===== src/rtl/stac_scan_driver.sv =====
// stac_scan_driver: tester-side TAP sequencer that walks the STAC wrapper through one
// IR or DR scan per accepted command, drives TMS/WSI and captures WSO LSB-first.
// Optional feature: define STAC_DRV_TLR_INIT_EN to run a 5x TMS=1 / 1x TMS=0 TAP reset
// sequence after TRESETN deasserts; without it the driver comes out of reset idle.
module stac_scan_driver #(
    parameter int MAX_LEN = 33,
    parameter int LEN_W   = 6
) (
    input  logic               TCLK,
    input  logic               TRESETN,
    input  logic               cmd_valid,
    output logic               cmd_ready,
    input  logic               cmd_ir,
    input  logic [LEN_W-1:0]   cmd_len,
    input  logic [MAX_LEN-1:0] cmd_data,
    output logic               rsp_valid,
    output logic [MAX_LEN-1:0] rsp_data,
    output logic               TMS,
    output logic               WSI,
    input  logic               WSO
);
    typedef enum logic [3:0] {INIT, IDLE, SEL_IR, SEL, CAPTURE, SHIFT, EXIT1, UPDATE, DONE} state_t;

`ifdef STAC_DRV_TLR_INIT_EN
    localparam state_t RST_STATE = INIT;
    localparam logic   RST_TMS   = 1'b1;
`else
    localparam state_t RST_STATE = IDLE;
    localparam logic   RST_TMS   = 1'b0;
`endif

    state_t             state_q;
    logic               tms_q, wsi_q, rsp_valid_q;
    logic [MAX_LEN-1:0] data_q, rsp_data_q;
    logic [LEN_W-1:0]   len_q, cnt_q, len_d, cnt_d;
    logic               sample_d;

    // Clamp the requested length, step the cycle counter, and flag cycles whose WSO bit is kept.
    // SHIFT with cnt_q == 0 is the TMS=0 cycle that moves the TAP into Shift; it carries no data.
    always_comb begin
        len_d    = (cmd_len > LEN_W'(MAX_LEN)) ? LEN_W'(MAX_LEN) : cmd_len;
        cnt_d    = cnt_q + LEN_W'(1);
        sample_d = (state_q == SHIFT && cnt_q != '0) || state_q == EXIT1;
    end

    // Scan sequencer: each edge decides the registered TMS/WSI/rsp_valid for the coming cycle.
    always_ff @(posedge TCLK or negedge TRESETN) begin
        if (!TRESETN) begin
            state_q     <= RST_STATE;
            tms_q       <= RST_TMS;
            wsi_q       <= 1'b0;
            rsp_valid_q <= 1'b0;
            rsp_data_q  <= '0;
            data_q      <= '0;
            len_q       <= '0;
            cnt_q       <= '0;
        end else begin
            tms_q       <= 1'b0;
            wsi_q       <= 1'b0;
            rsp_valid_q <= 1'b0;
            case (state_q)
                INIT: begin
                    cnt_q <= cnt_d;
                    tms_q <= cnt_q < LEN_W'(4);
                    if (cnt_q == LEN_W'(5)) begin
                        state_q <= IDLE;
                        cnt_q   <= '0;
                    end
                end
                IDLE: begin
                    if (cmd_valid) begin
                        data_q     <= cmd_data;
                        len_q      <= len_d;
                        cnt_q      <= '0;
                        rsp_data_q <= '0;
                        if (len_d == '0) begin
                            state_q     <= DONE;
                            rsp_valid_q <= 1'b1;
                        end else begin
                            state_q <= cmd_ir ? SEL_IR : SEL;
                            tms_q   <= 1'b1;
                        end
                    end
                end
                SEL_IR: begin
                    state_q <= SEL;
                    tms_q   <= 1'b1;
                end
                SEL:     state_q <= CAPTURE;
                CAPTURE: state_q <= SHIFT;
                SHIFT: begin
                    wsi_q  <= data_q[0];
                    data_q <= data_q >> 1;
                    cnt_q  <= cnt_d;
                    if (cnt_d == len_q) begin
                        state_q <= EXIT1;
                        tms_q   <= 1'b1;
                    end
                end
                EXIT1: begin
                    state_q <= UPDATE;
                    tms_q   <= 1'b1;
                end
                UPDATE: begin
                    state_q     <= DONE;
                    rsp_valid_q <= 1'b1;
                end
                DONE:    state_q <= IDLE;
                default: state_q <= IDLE;
            endcase
            if (sample_d)
                rsp_data_q[cnt_q - LEN_W'(1)] <= WSO;
        end
    end

    assign cmd_ready = state_q == IDLE;
    assign TMS       = tms_q;
    assign WSI       = wsi_q;
    assign rsp_valid = rsp_valid_q;
    assign rsp_data  = rsp_data_q;
endmodule


===== config.mk =====
export PLATFORM = asap7
export DESIGN_NAME = stac_scan_driver
export DESIGN_NICKNAME = d
export VERILOG_FILES = /design/src/rtl/stac_scan_driver.sv
export SDC_FILE = /design/constraint.sdc
export NUM_CORES = 1
export LEC_CHECK = 0
export ABC_AREA = 1
export BUFFER_PORTS_ARGS = -buffer_cell BUFx2_ASAP7_75t_R
export CORE_AREA = 1.5 1.5 15.4 15.6
export CORNER = TC
export CTS_CLUSTER_SIZE = 28
export DETAILED_ROUTE_END_ITERATION = 12
export DIE_AREA = 0 0 16.9 17.1
export PLACE_DENSITY = 0.64
export SETUP_SLACK_MARGIN = 15.0
export SLEW_MARGIN = 20
export SYNTH_ARGS = -nofsm -noshare
export SYNTH_HDL_FRONTEND = slang
export SYNTH_SLANG_ARGS = --single-unit

===== constraint.sdc =====
# times in ps, capacitances in fF
create_clock -name TCLK -period 400 [get_ports TCLK]
set_clock_uncertainty 15 [all_clocks]
set_input_delay 120 -clock TCLK [delete_from_list [all_inputs] [get_ports TCLK]]
set_output_delay 120 -clock TCLK [all_outputs]
set_load 1 [all_outputs]

==> results of run 1 <==
-- layout make-up --
type / instances / area share
clock buffers: 9 / 0.0102
tie cells: 85 / 0.0414
inverters: 79 / 0.0412
repair buffers: 98 / 0.0852
clock inverters: 7 / 0.0102
flip-flops and latches: 85 / 0.358
well taps: 102 / 0.0331
multi-input cells: 381 / 0.420
-- worst min-delay path by stage --
| stage | startpoint | cells after the start | end |
|---|---|---|---|
| 2_1_floorplan | data_q[0] | 1 | WSI |
| 3_3_place_gp | data_q[0] | 1 | WSI |
| 5_1_grt | TRESETN | 1 | rsp_data[5] |
| 4_1_cts | data_q[0] | 1 | WSI |
| 6_report | data_q[0] | 1 | WSI |
| 3_5_place_dp | data_q[0] | 1 | WSI |
-- metrics by stage --
step	setup slack (ps)	instances	hold WS, ps	total power, W	area (um^2)
2_1_floorplan	62.7	659	44.7	0.000960	79.7
3_5_place_dp	30.6	828	45.8	0.00106	87.8
6_report	27.5	846	43.9	0.00121	89.9
4_1_cts	21.5	846	44.6	0.00121	89.8
5_1_grt	15.8	846	45.1	0.00126	89.9
3_3_place_gp	36.5	828	45.7	0.00105	87.8
-- synthesized netlist by cell type, drive strengths merged (2+ instances only) --
| cell type | count | area share |
|---|---|---|
| XOR2 | 3 | 0.0063 |
| DFFASRHQN | 85 | 0.42 |
| INV | 79 | 0.049 |
| AND2 | 12 | 0.014 |
| NAND2 | 43 | 0.053 |
| OAI21 | 32 | 0.049 |
| OA21 | 17 | 0.023 |
| NOR3 | 12 | 0.025 |
| AO32 | 4 | 0.0061 |
| BUF | 29 | 0.032 |
| AO21 | 89 | 0.10 |
| AO22 | 5 | 0.0086 |
| AND3 | 12 | 0.014 |
| OA211 | 2 | 0.0031 |
| NOR2 | 122 | 0.14 |
| OR3 | 10 | 0.012 |
| AOI21 | 4 | 0.0061 |
| NAND3 | 9 | 0.024 |
-- metal layers --
metal	up-vias	GRT usage	wire, um
M1	2076	-	-
M2	2960	0.152	624
M3	260	0.131	773
M4	58	0.0203	125
M5	0	0.0172	41
M6	0	0	0
M7	-	0	0
-- placed cells by master (no fill, tap or decap), types with 2 or more instances in the layout --
cell type / synthesis / layout
AND2x2_ASAP7_75t_R: 12 / 12
AND3x1_ASAP7_75t_R: 12 / 11
AO21x1_ASAP7_75t_R: 88 / 88
AO22x1_ASAP7_75t_R: 5 / 5
AO32x1_ASAP7_75t_R: 4 / 4
AOI21x1_ASAP7_75t_R: 4 / 4
BUFx2_ASAP7_75t_R: 25 / 79
BUFx3_ASAP7_75t_R: 2 / 15
BUFx4_ASAP7_75t_R: 0 / 9
BUFx6f_ASAP7_75t_R: 1 / 4
DFFASRHQNx1_ASAP7_75t_R: 85 / 85
INVx1_ASAP7_75t_R: 72 / 71
INVx2_ASAP7_75t_R: 6 / 7
INVx3_ASAP7_75t_R: 0 / 2
INVx6_ASAP7_75t_R: 0 / 3
NAND2x1_ASAP7_75t_R: 39 / 39
NAND2x2_ASAP7_75t_R: 4 / 4
NAND3x1_ASAP7_75t_R: 6 / 6
NAND3x2_ASAP7_75t_R: 3 / 3
NOR2x1_ASAP7_75t_R: 121 / 121
NOR3x1_ASAP7_75t_R: 12 / 12
OA211x2_ASAP7_75t_R: 2 / 2
OA21x2_ASAP7_75t_R: 17 / 17
OAI21x1_ASAP7_75t_R: 32 / 32
OR3x1_ASAP7_75t_R: 10 / 10
TIEHIx1_ASAP7_75t_R: 1 / 85
XOR2x2_ASAP7_75t_R: 3 / 3
-- timing repair --
item | CTS | global route
endpoints found under the setup margin | 1 | 1
setup buffers | 2 | 0
resized for setup | 1 | 1
-- sequential cells by signal (all words and copies together) (netlist names) --
signal     cells
TMS            1
WSI            1
cnt_q          6
data_q        33
len_q          6
rsp_data      33
rsp_valid      1
state_q        4
-- power by group through the flow --
| stage | Sequential, W | Combinational, W | Clock [W] |
|---|---|---|---|
| 2_1_floorplan | 0.000418 | 0.000542 | 0 |
| 3_3_place_gp | 0.000428 | 0.000620 | 0 |
| 3_5_place_dp | 0.000429 | 0.000627 | 0 |
| 4_1_cts | 0.000419 | 0.000637 | 0.000155 |
| 5_1_grt | 0.000425 | 0.000672 | 0.000164 |
| 6_report | 0.000419 | 0.000637 | 0.000152 |
-- worst max-delay path, cell delays in order (launching register included) --
cell	delay, ps
DFFASRHQNx1_ASAP7_75t_R	100
INVx11_ASAP7_75t_R	25
NOR2x2_ASAP7_75t_R	20
NAND2x2_ASAP7_75t_R	21
NOR2x1_ASAP7_75t_R	20
OA21x2_ASAP7_75t_R	31
NAND2x2_ASAP7_75t_R	29
INVx1_ASAP7_75t_R	38
NAND2x1_ASAP7_75t_R	28
NAND2x1_ASAP7_75t_R	15
OAI21x1_ASAP7_75t_R	9
-- kinds of logic (layout without fill, tap and decap cells) --
group | after synthesis | in the layout | share of synthesized area
xor gates and xnor gates | 4 | 4 | 0.00844
other | 1 | 85 | 0.000575
DFF | 85 | 85 | 0.424
and+or+nand+nor | 223 | 223 | 0.286
AOI/OAI and AO/OA | 154 | 154 | 0.201
buffers and inverters | 108 | 193 | 0.0802
==> summary by stage, run 1 <==
Final layout
Registers take 32.2 um^2. The core utilization of the finished layout is 0.470. The synthesis-to-finish area growth is 18.2%. The multi-input gate area in the final layout is 37.8 um^2. The count of filler cells inserted in the layout is 1020. The fraction of final layout cells with drive strength greater than 1 is 0.226.

The diode insertion count for antenna repair is 0. At the end of the flow, the number of nets in the layout was 783.

Setup path
In this run the critical register-to-register path is launched from cnt_q[2]. The worst flop-to-flop path endpoint is rsp_data[25]. The kind of end point of the critical path is a flop. Data on the critical path is required at its endpoint by 433 ps. Of all nets on the critical path, the largest fanout is 9. In this run the worst setup path terminates at rsp_data[25]. The kind of critical path is flop to flop. Data on the critical path arrives at its endpoint at 406 ps.

STA classifies the critical path startpoint as a flop. The length in cells of the worst reg-to-reg path is 10. The critical path starts at cnt_q[2]. The setup check on the worst reg-to-reg path leaves a slack of 27 ps.

Placement
The count of buffers inserted at the top-level ports is 80. At the end of routability-driven placement, the weighted congestion stood at 0.543. The HPWL reported at the end of detailed placement is 1160 um.

Drt
Using the TritonRoute via totals, the vias-per-cell ratio works out to 6.33. The wire length per cell is 1.85 um. In this run, the number of DRC markers left after iteration 0 of detailed routing was 120. Once detail routing completed, the nets flagged for antenna violations numbered 0. The routed wire length is 1560 um. The first detailed-routing pass ran for 2 iterations. In the routed design, unresolved DRC markers number 0. The routed via count is 5354.

Yosys
In this run, distinct cell masters in the synthesized netlist total 33. The flop and latch count out of synthesis is 85. The synthesized area divided by synthesized cell count is 0.132 um^2. The count of warnings emitted by yosys is 1. Synthesis produced a netlist whose cell count is 575. The most used flip-flop cell after synthesis is DFFASRHQNx1_ASAP7_75t_R. In this run the cell area of the synthesized design comes to 76.0 um^2. In the synthesized netlist the async set-or-reset flop fraction comes to 1.00. The share of the Yosys chip area taken by registers is 0.424.

Power and ir drop
Internal power comes to 0.000662 W. For this design the total switching power over the nets is 0.000545 W. The share of total power dissipated in the clock network is 0.126.

Summed over all cells, the static leakage comes to 61.0 nW. The power per standard cell area is 13400 nW/um^2. The power share of the combinational group is 0.528. Of the total power, the share spent switching nets is 0.451.

Of the total power, registers draw 0.347. IR analysis of the VDD net gives a maximum drop of 4770 uV.

Floorplan
From bottom edge to top edge, the die measures 17.1 um. The floorplan has 51 rows. The initial cell density of the core is 0.398. The region available for standard cell placement spans 191 um^2. From left edge to right edge, the die measures 16.9 um. The floorplan die area is 289 um^2. 81 I/O pins were placed.

Clock network
The clock tree from TritonCTS is done. No sink is reached through more buffers than the 2 on the longest clock path. The cell at the root of the clock tree is BUFx4_ASAP7_75t_R. The register clock-pin slew on the reported worst setup and hold paths is 28 ps. In this run, post-CTS hold repair placed 0 buffers.

The worst-skew pair later-pin latency is 68 ps. The number of H-tree branching levels is 3. The CTS buffer count is 9. The sink count of the clock tree is 85.

Global route
For this run, the total global-route usage over all layers was measured as 0.0656. The overflow left after global routing is 0. Entering global routing, the biggest net connects 69 pins. The via count of the first global-routing pass came to 5056. The first-pass GRT wire length is 2500 um.

STA
The number of max-slew violations in the final report came to 0. At the pin with the least slew margin, the transition time is 141 ps. The final hold violation count is 0. The achievable frequency is 2680 MHz. In this run the tightest slew margin relative to its limit is 0.558. The final period utilization is 0.931. Setup repair after global routing left no endpoint under its margin. The final critical-path required period is 373 ps.

Setup violations remaining at the end of the flow were counted as 0. The post-route setup TNS is 0 ps.

Flow run
The tool flagged a number of max-cap violations equal to 0.

Hold path
The worst hold path belongs to the class flop to flop.

Outcome
The flow ran to the end, and the final reports show no timing, DRC or antenna violations.
Power figures use the tool's default switching activity.
==> run 2, diff against run 1 <==
- PLACE_DENSITY: 0.64 -> 0.66
- clock period: 400 -> 300 ps (I/O delays scaled with it)
==> run 2 against run 1 <==
Against the previous run:
- the run now ends with negative setup slack unresolved
- sequential power increased by 37%
- register-to-register slack got worse by 50 ps
- critical path depth decreased by 6
- routed wire length increased by 9.6%
- hold slack got worse by 33 ps
- critical endpoint is now cmd_ready
- highest routed layer unchanged
==> summary by stage, run 2 (same netlist as run 1, synthesis figures left out) <==
Drt
For this run, the detailed router's first-pass iteration total came to 3. The number of nets with antenna violations after detailed routing is 0. After detailed routing, the total wire length is 1710 um. For this run, design rule violations remaining after detail routing come to 0. After detailed routing, the average wire length per cell comes to 1.84 um. The routed via count is 5813. The first-iteration detailed-routing DRC count is 134.

In the routed layout, each cell is associated on average with a via count of 6.26.

Global route
Across every metal layer, demand over resource in global routing totals 0.0726. The first global-routing pass estimated 2770 um of wire. The via count of the first global-routing pass is 5529.

The overflow left after global routing is 0. The largest net degree at the start of global routing is 35.

STA
The final period utilization is 1.08. The final hold violation count is 0. Setup violations remaining at the end of the flow were counted as 70. At the pin with the least slew margin, the transition time is 87.5 ps. Setup repair after global routing could not meet its margin everywhere. The number of max-slew violations in the final report was 0. Measured against its own limit, the worst slew margin works out to 0.726. The achievable frequency is 3100 MHz. The final critical-path required period is 323 ps.

The final setup slack of the worst path is -22.7 ps.

Setup path
The worst setup path is launched from a flop. Walking the worst path, the cells encountered are BUFx3 > AND2x4 > AND3x4 > BUFx6f. The critical path startpoint is state_q[3]. STA puts the critical path data required time at 195 ps. The most critical setup path has its endpoint at cmd_ready. The kind of cell adding the most delay to the critical path is flip-flops. The startpoint of the worst register-to-register path is cnt_q[0]. The critical path contains buffers and inverters numbering 2 combined. The slowest stage of the critical path is the DFFASRHQNx1_ASAP7_75t_R cell.

The top fanout value on the critical path is 2. The worst endpoint data arrival time is 218 ps. The flop-to-flop setup slack is -22 ps. The length in cells of the worst reg-to-reg path is 9. The kind of critical path is flop to output pin. The depth of the critical timing path with buffers and inverters included is 4. The worst flop-to-flop path endpoint is rsp_data[12].

The kind of end point of the critical path is an output pin. The worst stage delay on the critical path is 65 ps.

Floorplan
In this run the horizontal extent of the chip is 16.9 um. The floorplan die area is 289 um^2. Pin placement for this block handled 81 I/O pins. The overall die height is 17.1 um. For this configuration, the core starts out at a cell density of 0.398. The floorplan has 51 rows.

The standard cell core area is 191 um^2.

Clock network
The clock tree synthesis step divided the H-tree into 3 levels. In this run the clock root is driven by a BUFx4_ASAP7_75t_R. Counting along the longest clock path gives a buffer depth of 2.

The worst-skew pair later-pin latency is 65 ps. The sink count of the clock tree is 85. Clock-pin slew was measured on the worst setup and hold paths at 26 ps. The number of clock buffers added by TritonCTS is 9. TritonCTS built the clock tree.

Placement
The pre-CTS worst setup slack is -25.3 ps. The HPWL after detailed placement is 1200 um. The count of buffers added on input and output ports is 80. Routability-driven placement finished with a final weighted congestion of 0.545.

Final layout
The final layout contains 866 nets. Counting the fill cells in the layout gives 1025. The repair_antennas step left the layout with diodes totalling 0. The most frequent standard cell in the layout excluding fill and tap cells is NOR2x1_ASAP7_75t_R.

In the layout the commonest cells are 92 x NOR2x1_ASAP7_75t_R, 87 x AO21x1_ASAP7_75t_R, 85 x DFFASRHQNx1_ASAP7_75t_R, 85 x TIEHIx1_ASAP7_75t_R, 80 x BUFx2_ASAP7_75t_R. Of the cells placed in the final design, the portion with a size suffix greater than 1 is 0.369. From synthesis to final layout, the design area changed by 36.8%.

Flow run
Across the run, the number of max-cap violations was 0.

Power and ir drop
The power per standard cell area is 19500 nW/um^2. In this run the static leakage power is 85.5 nW. The total chip power is 0.00203 W. The worst vdd rail ir drop is 5520 uV.

Outcome
The checks that failed: negative setup slack. The run finished, with violations left.

Hold path
The class of the worst hold path is input port to async pin.
## run 2: cell count changes in the layout (fill, tap and decap cells not counted), sizes merged
cell / previous run / this run
INV: 85 / 84
CKINVDC: 1 / 0
AND2: 12 / 13
BUF: 107 / 191
## run 2: stage by stage
stage | TNS (ps) | util | hold slack (ps) | cell area [um^2] | cells
3_3_place_gp | -201 | 0.485 | 46.3 | 92.8 | 874
6_report | -931 | 0.544 | 11.0 | 104 | 929
2_1_floorplan | -813 | - | 44.7 | 80.1 | 659
3_5_place_dp | -262 | 0.485 | 46.5 | 92.8 | 874
5_1_grt | -1591 | 0.544 | 9.77 | 104 | 929
4_1_cts | -769 | 0.532 | 11.3 | 102 | 920
## run 2: per-layer routing
metal	up-vias	track usage	wire length, um
M7	-	0	0
M2	3257	0.172	675
M6	0	0	0
M1	2238	-	-
M3	260	0.145	860
M4	58	0.0190	131
M5	0	0.0178	47
## run 2: where the power goes
part	total [W]	switching [W]	leakage [nW]	internal, W
combinational	0.00126	0.000618	70.3	0.000640
clock	0.000198	0.000122	1.87	0.0000765
sequential	0.000574	0.000117	13.4	0.000457
total	0.00203	0.000856	85.5	0.00117
## run 2: worst min-delay path by stage
stage          startpoint      endpoint  slack [ps]  depth (start not counted)
2_1_floorplan   data_q[0]           WSI          45                          1
3_3_place_gp    data_q[0]           WSI          46                          1
3_5_place_dp    data_q[0]           WSI          47                          1
4_1_cts           TRESETN  rsp_data[28]          11                          1
5_1_grt           TRESETN  rsp_data[28]          10                          1
6_report          TRESETN  rsp_data[28]          11                          1
## run 2: worst reg2reg max path: stages, from the launching register on
cell	delay [ps]
DFFASRHQNx1_ASAP7_75t_R	77
NAND2x2_ASAP7_75t_R	25
NOR2x2_ASAP7_75t_R	19
NAND2x2_ASAP7_75t_R	21
BUFx3_ASAP7_75t_R	27
NOR2x2_ASAP7_75t_R	10
OR3x1_ASAP7_75t_R	41
BUFx6f_ASAP7_75t_R	28
OA21x2_ASAP7_75t_R	30
NOR2x1_ASAP7_75t_R	11
## run 2: area by class of cell
type | count | area [um^2] | share of cell area
clock inverter | 5 | 0.423 | 0.00407
clock buffer | 11 | 1.17 | 0.0112
inverter | 79 | 3.94 | 0.0379
tie | 85 | 3.72 | 0.0357
tap | 102 | 2.97 | 0.0286
multi-input combinational | 382 | 41.3 | 0.397
sequential | 85 | 32.2 | 0.310
timing repair buffer | 180 | 18.3 | 0.176
## run 2: timing repair
action	in CTS	in global routing
setup buffers	24	9
pin swaps	41	36
resized for setup	90	28
cloned	6	1
endpoints found under the setup margin	78	80
hold buffers	0	0
==> run 3, diff against run 2 <==
- BUFFER_PORTS_ARGS: -buffer_cell BUFx2_ASAP7_75t_R -> not set
- DONT_BUFFER_PORTS: not set -> 1
- MAX_ROUTING_LAYER: not set -> M5
- PLACE_DENSITY: 0.66 -> 0.62
==> run 3 against run 2 <==
Against the previous run:
- the flow still finishes with violations (negative setup slack)
- cell area fell by 4.6%
- routed wire length rose by 0.41%
- clock power rose by 4%
- via count fell by 4.9%
- critical path depth did not move
- maximum frequency fell by 0.43%
- hold slack got worse by 2.9 ps
- power fell by 1.9%
- first-iteration DRC count rose by 16%
- flip-flop and latch count did not move
- register-to-register slack improved by 4 ps
- highest routed layer unchanged
==> summary by stage, run 3 (same netlist as run 1, synthesis figures left out) <==
Outcome
The flow ran to the end, but the final reports show violations. The checks that failed: negative setup slack.

Clock network
The buffer depth of the longest clock path is 2. The worst-skew pair later-pin latency is 67 ps. The register clock-pin slew on the reported worst setup and hold paths is 27 ps. The cell at the root of the clock tree is BUFx4_ASAP7_75t_R. The sink count of the clock tree is 85. TritonCTS built the clock tree. The CTS buffer count is 9.

The number of H-tree branching levels is 3.

Setup path
The required time reported for the critical path endpoint is 195 ps. The worst register-to-register path ends at rsp_data[22]. The top fanout value on the critical path is 5. The kind of critical path is flop to output pin. The length in cells of the worst reg-to-reg path is 11. The startpoint of the worst register-to-register path is cnt_q[1].

The launching element type of the critical path is a flop. STA puts the critical path data arrival time at 219 ps. The kind of end point of the critical path is an output pin. For flop-to-flop paths, the worst setup slack is -19 ps.

Floorplan
The die is 16.9 um wide. The initial cell density of the core is 0.398. The die covers 289 um^2. For this design the top-level I/O count stands at 81. The standard cell core area is 191 um^2. The overall die height is 17.1 um.

The row count is 51.

Hold path
The terminating pin of the worst hold path is len_q[1]. The instance count along the most critical hold path is 1. The source of the worst hold timing path is cmd_len[1]. The path class of the tightest hold or removal check is input port to flop.

STA
Hold timing on the final database bottoms out at a slack of 8.05 ps. The transition at the pin with the smallest max-transition slack is 155 ps. The smallest clock period supported by the final layout is computed as 324 ps. Setup violations remaining at the end of the flow were counted as 35. Setup repair after global routing could not meet its margin everywhere. The number of max-slew violations in the final report came to 0. Of the available clock period, the critical path in the final layout requires 1.08.

Setup slack on the critical path of the routed design comes to -24.1 ps. Derived from the worst setup path, the maximum achievable clock frequency is 3090 MHz. The final hold violation count was 0.

The normalized max-slew margin is 0.516.

Final layout
The final net count is 790. The final cell count without fillers is 853. The fraction of final layout cells with drive strength greater than 1 is 0.314. The top cell types in the final layout, fill and taps aside, are 87 x NOR2x1_ASAP7_75t_R, 87 x AO21x1_ASAP7_75t_R, 85 x DFFASRHQNx1_ASAP7_75t_R, 85 x TIEHIx1_ASAP7_75t_R, 63 x INVx1_ASAP7_75t_R. Relative to the synthesized area, the layout overhead comes to 30.5%. The diode insertion count for antenna repair is 0. For this run, the share of the core covered by cells in the final layout is 0.519. The count of filler cells inserted in the layout is 1025.

Global route
The global-route usage over all layers is 0.0902. The via count of the first global-routing pass came to 5060. The overflow left after global routing is 0. The first-pass GRT wire length is 2580 um. Entering global routing, the biggest net connects 86 pins.

Drt
The routed wire length is 1720 um. The routed via count is 5530. The per-cell via count in the routed design is 6.48.

For this run, the detailed router's first-pass iteration total came to 4. The post-detailed-route DRC marker count is 0. The wire length per cell is 2.02 um. The first routing iteration left 156 violations. The detail route stage leaves a number of antenna-violating nets equal to 0.

Placement
Buffers placed on the I/O ports in this run total 0. Summed over all nets, the half-perimeter wirelength after detailed placement is 1130 um. The total placed cells including tap cells is 780.

Routability-driven placement finished with a final weighted congestion of 0.581.

Power and ir drop
The analysis attributes to cell leakage a power of 81.8 nW. After layout, the design draws a total of 0.00199 W. Dividing total power by cell area gives a power density of 20100 nW/um^2.

The worst-case IR drop observed on VDD is 5490 uV.

Flow run
Across the run, the number of max-cap violations was 0.
==> run 3: final cells by class <==
cell class	count	area, um^2	area share
Clock buffer	10	1.12	0.0113
Clock inverter	6	0.554	0.00559
Inverter	79	4.04	0.0407
Multi-Input combinational cell	381	41.3	0.417
Sequential cell	85	32.2	0.325
Tap cell	102	2.97	0.0300
Tie cell	85	3.72	0.0375
Timing Repair Buffer	105	13.2	0.133
==> run 3: worst max-delay path by stage <==
stage / slack [ps] / to / startpoint / cells past startpoint
2_1_floorplan: -32 / rsp_data[17] / cnt_q[2] / 11
3_3_place_gp: -27 / rsp_data[22] / cnt_q[1] / 10
3_5_place_dp: -32 / rsp_data[17] / cnt_q[1] / 10
4_1_cts: -27 / cmd_ready / state_q[2] / 4
5_1_grt: -34 / cmd_ready / state_q[2] / 4
6_report: -24 / cmd_ready / state_q[3] / 4
==> run 3: where the power goes <==
group / internal, W / switching [W]
Combinational: 0.000596 / 0.000614
Sequential: 0.000457 / 0.000118
Clock: 0.0000787 / 0.000127
==> run 3: metal layers <==
metal,global-route usage,vias to the layer above,routed length (um)
M2,0.166,3115,694
M3,0.130,261,819
M4,0.0190,66,127
M6,-,0,0
M7,-,-,0
M1,-,2088,-
M5,0.0268,0,80
==> run 3: worst max-delay path: stages (launching register included) <==
cell and delay (ps):
DFFASRHQNx1_ASAP7_75t_R 64, BUFx3_ASAP7_75t_R 25, AND2x4_ASAP7_75t_R 20, AND3x4_ASAP7_75t_R 23, BUFx6f_ASAP7_75t_R 20
==> run 3: through the flow <==
stage	setup WS, ps	setup TNS, ps	area, um^2
after detailed placement	-31.8	-697	85.3
after floorplan	-31.6	-813	80.1
after global placement	-27.2	-575	85.3
after CTS	-26.5	-369	92.7
final	-24.1	-328	99.2
after global routing	-34.1	-667	99.2
==> run 3: timing repair <==
item | 4_1_cts | 5_1_grt
hold buffers | 1 | 0
setup buffers | 24 | 19
endpoints found under the hold margin | 85 | 0
cloned | 6 | 7
pin swaps | 38 | 51
setup endpoints to repair | 76 | 75
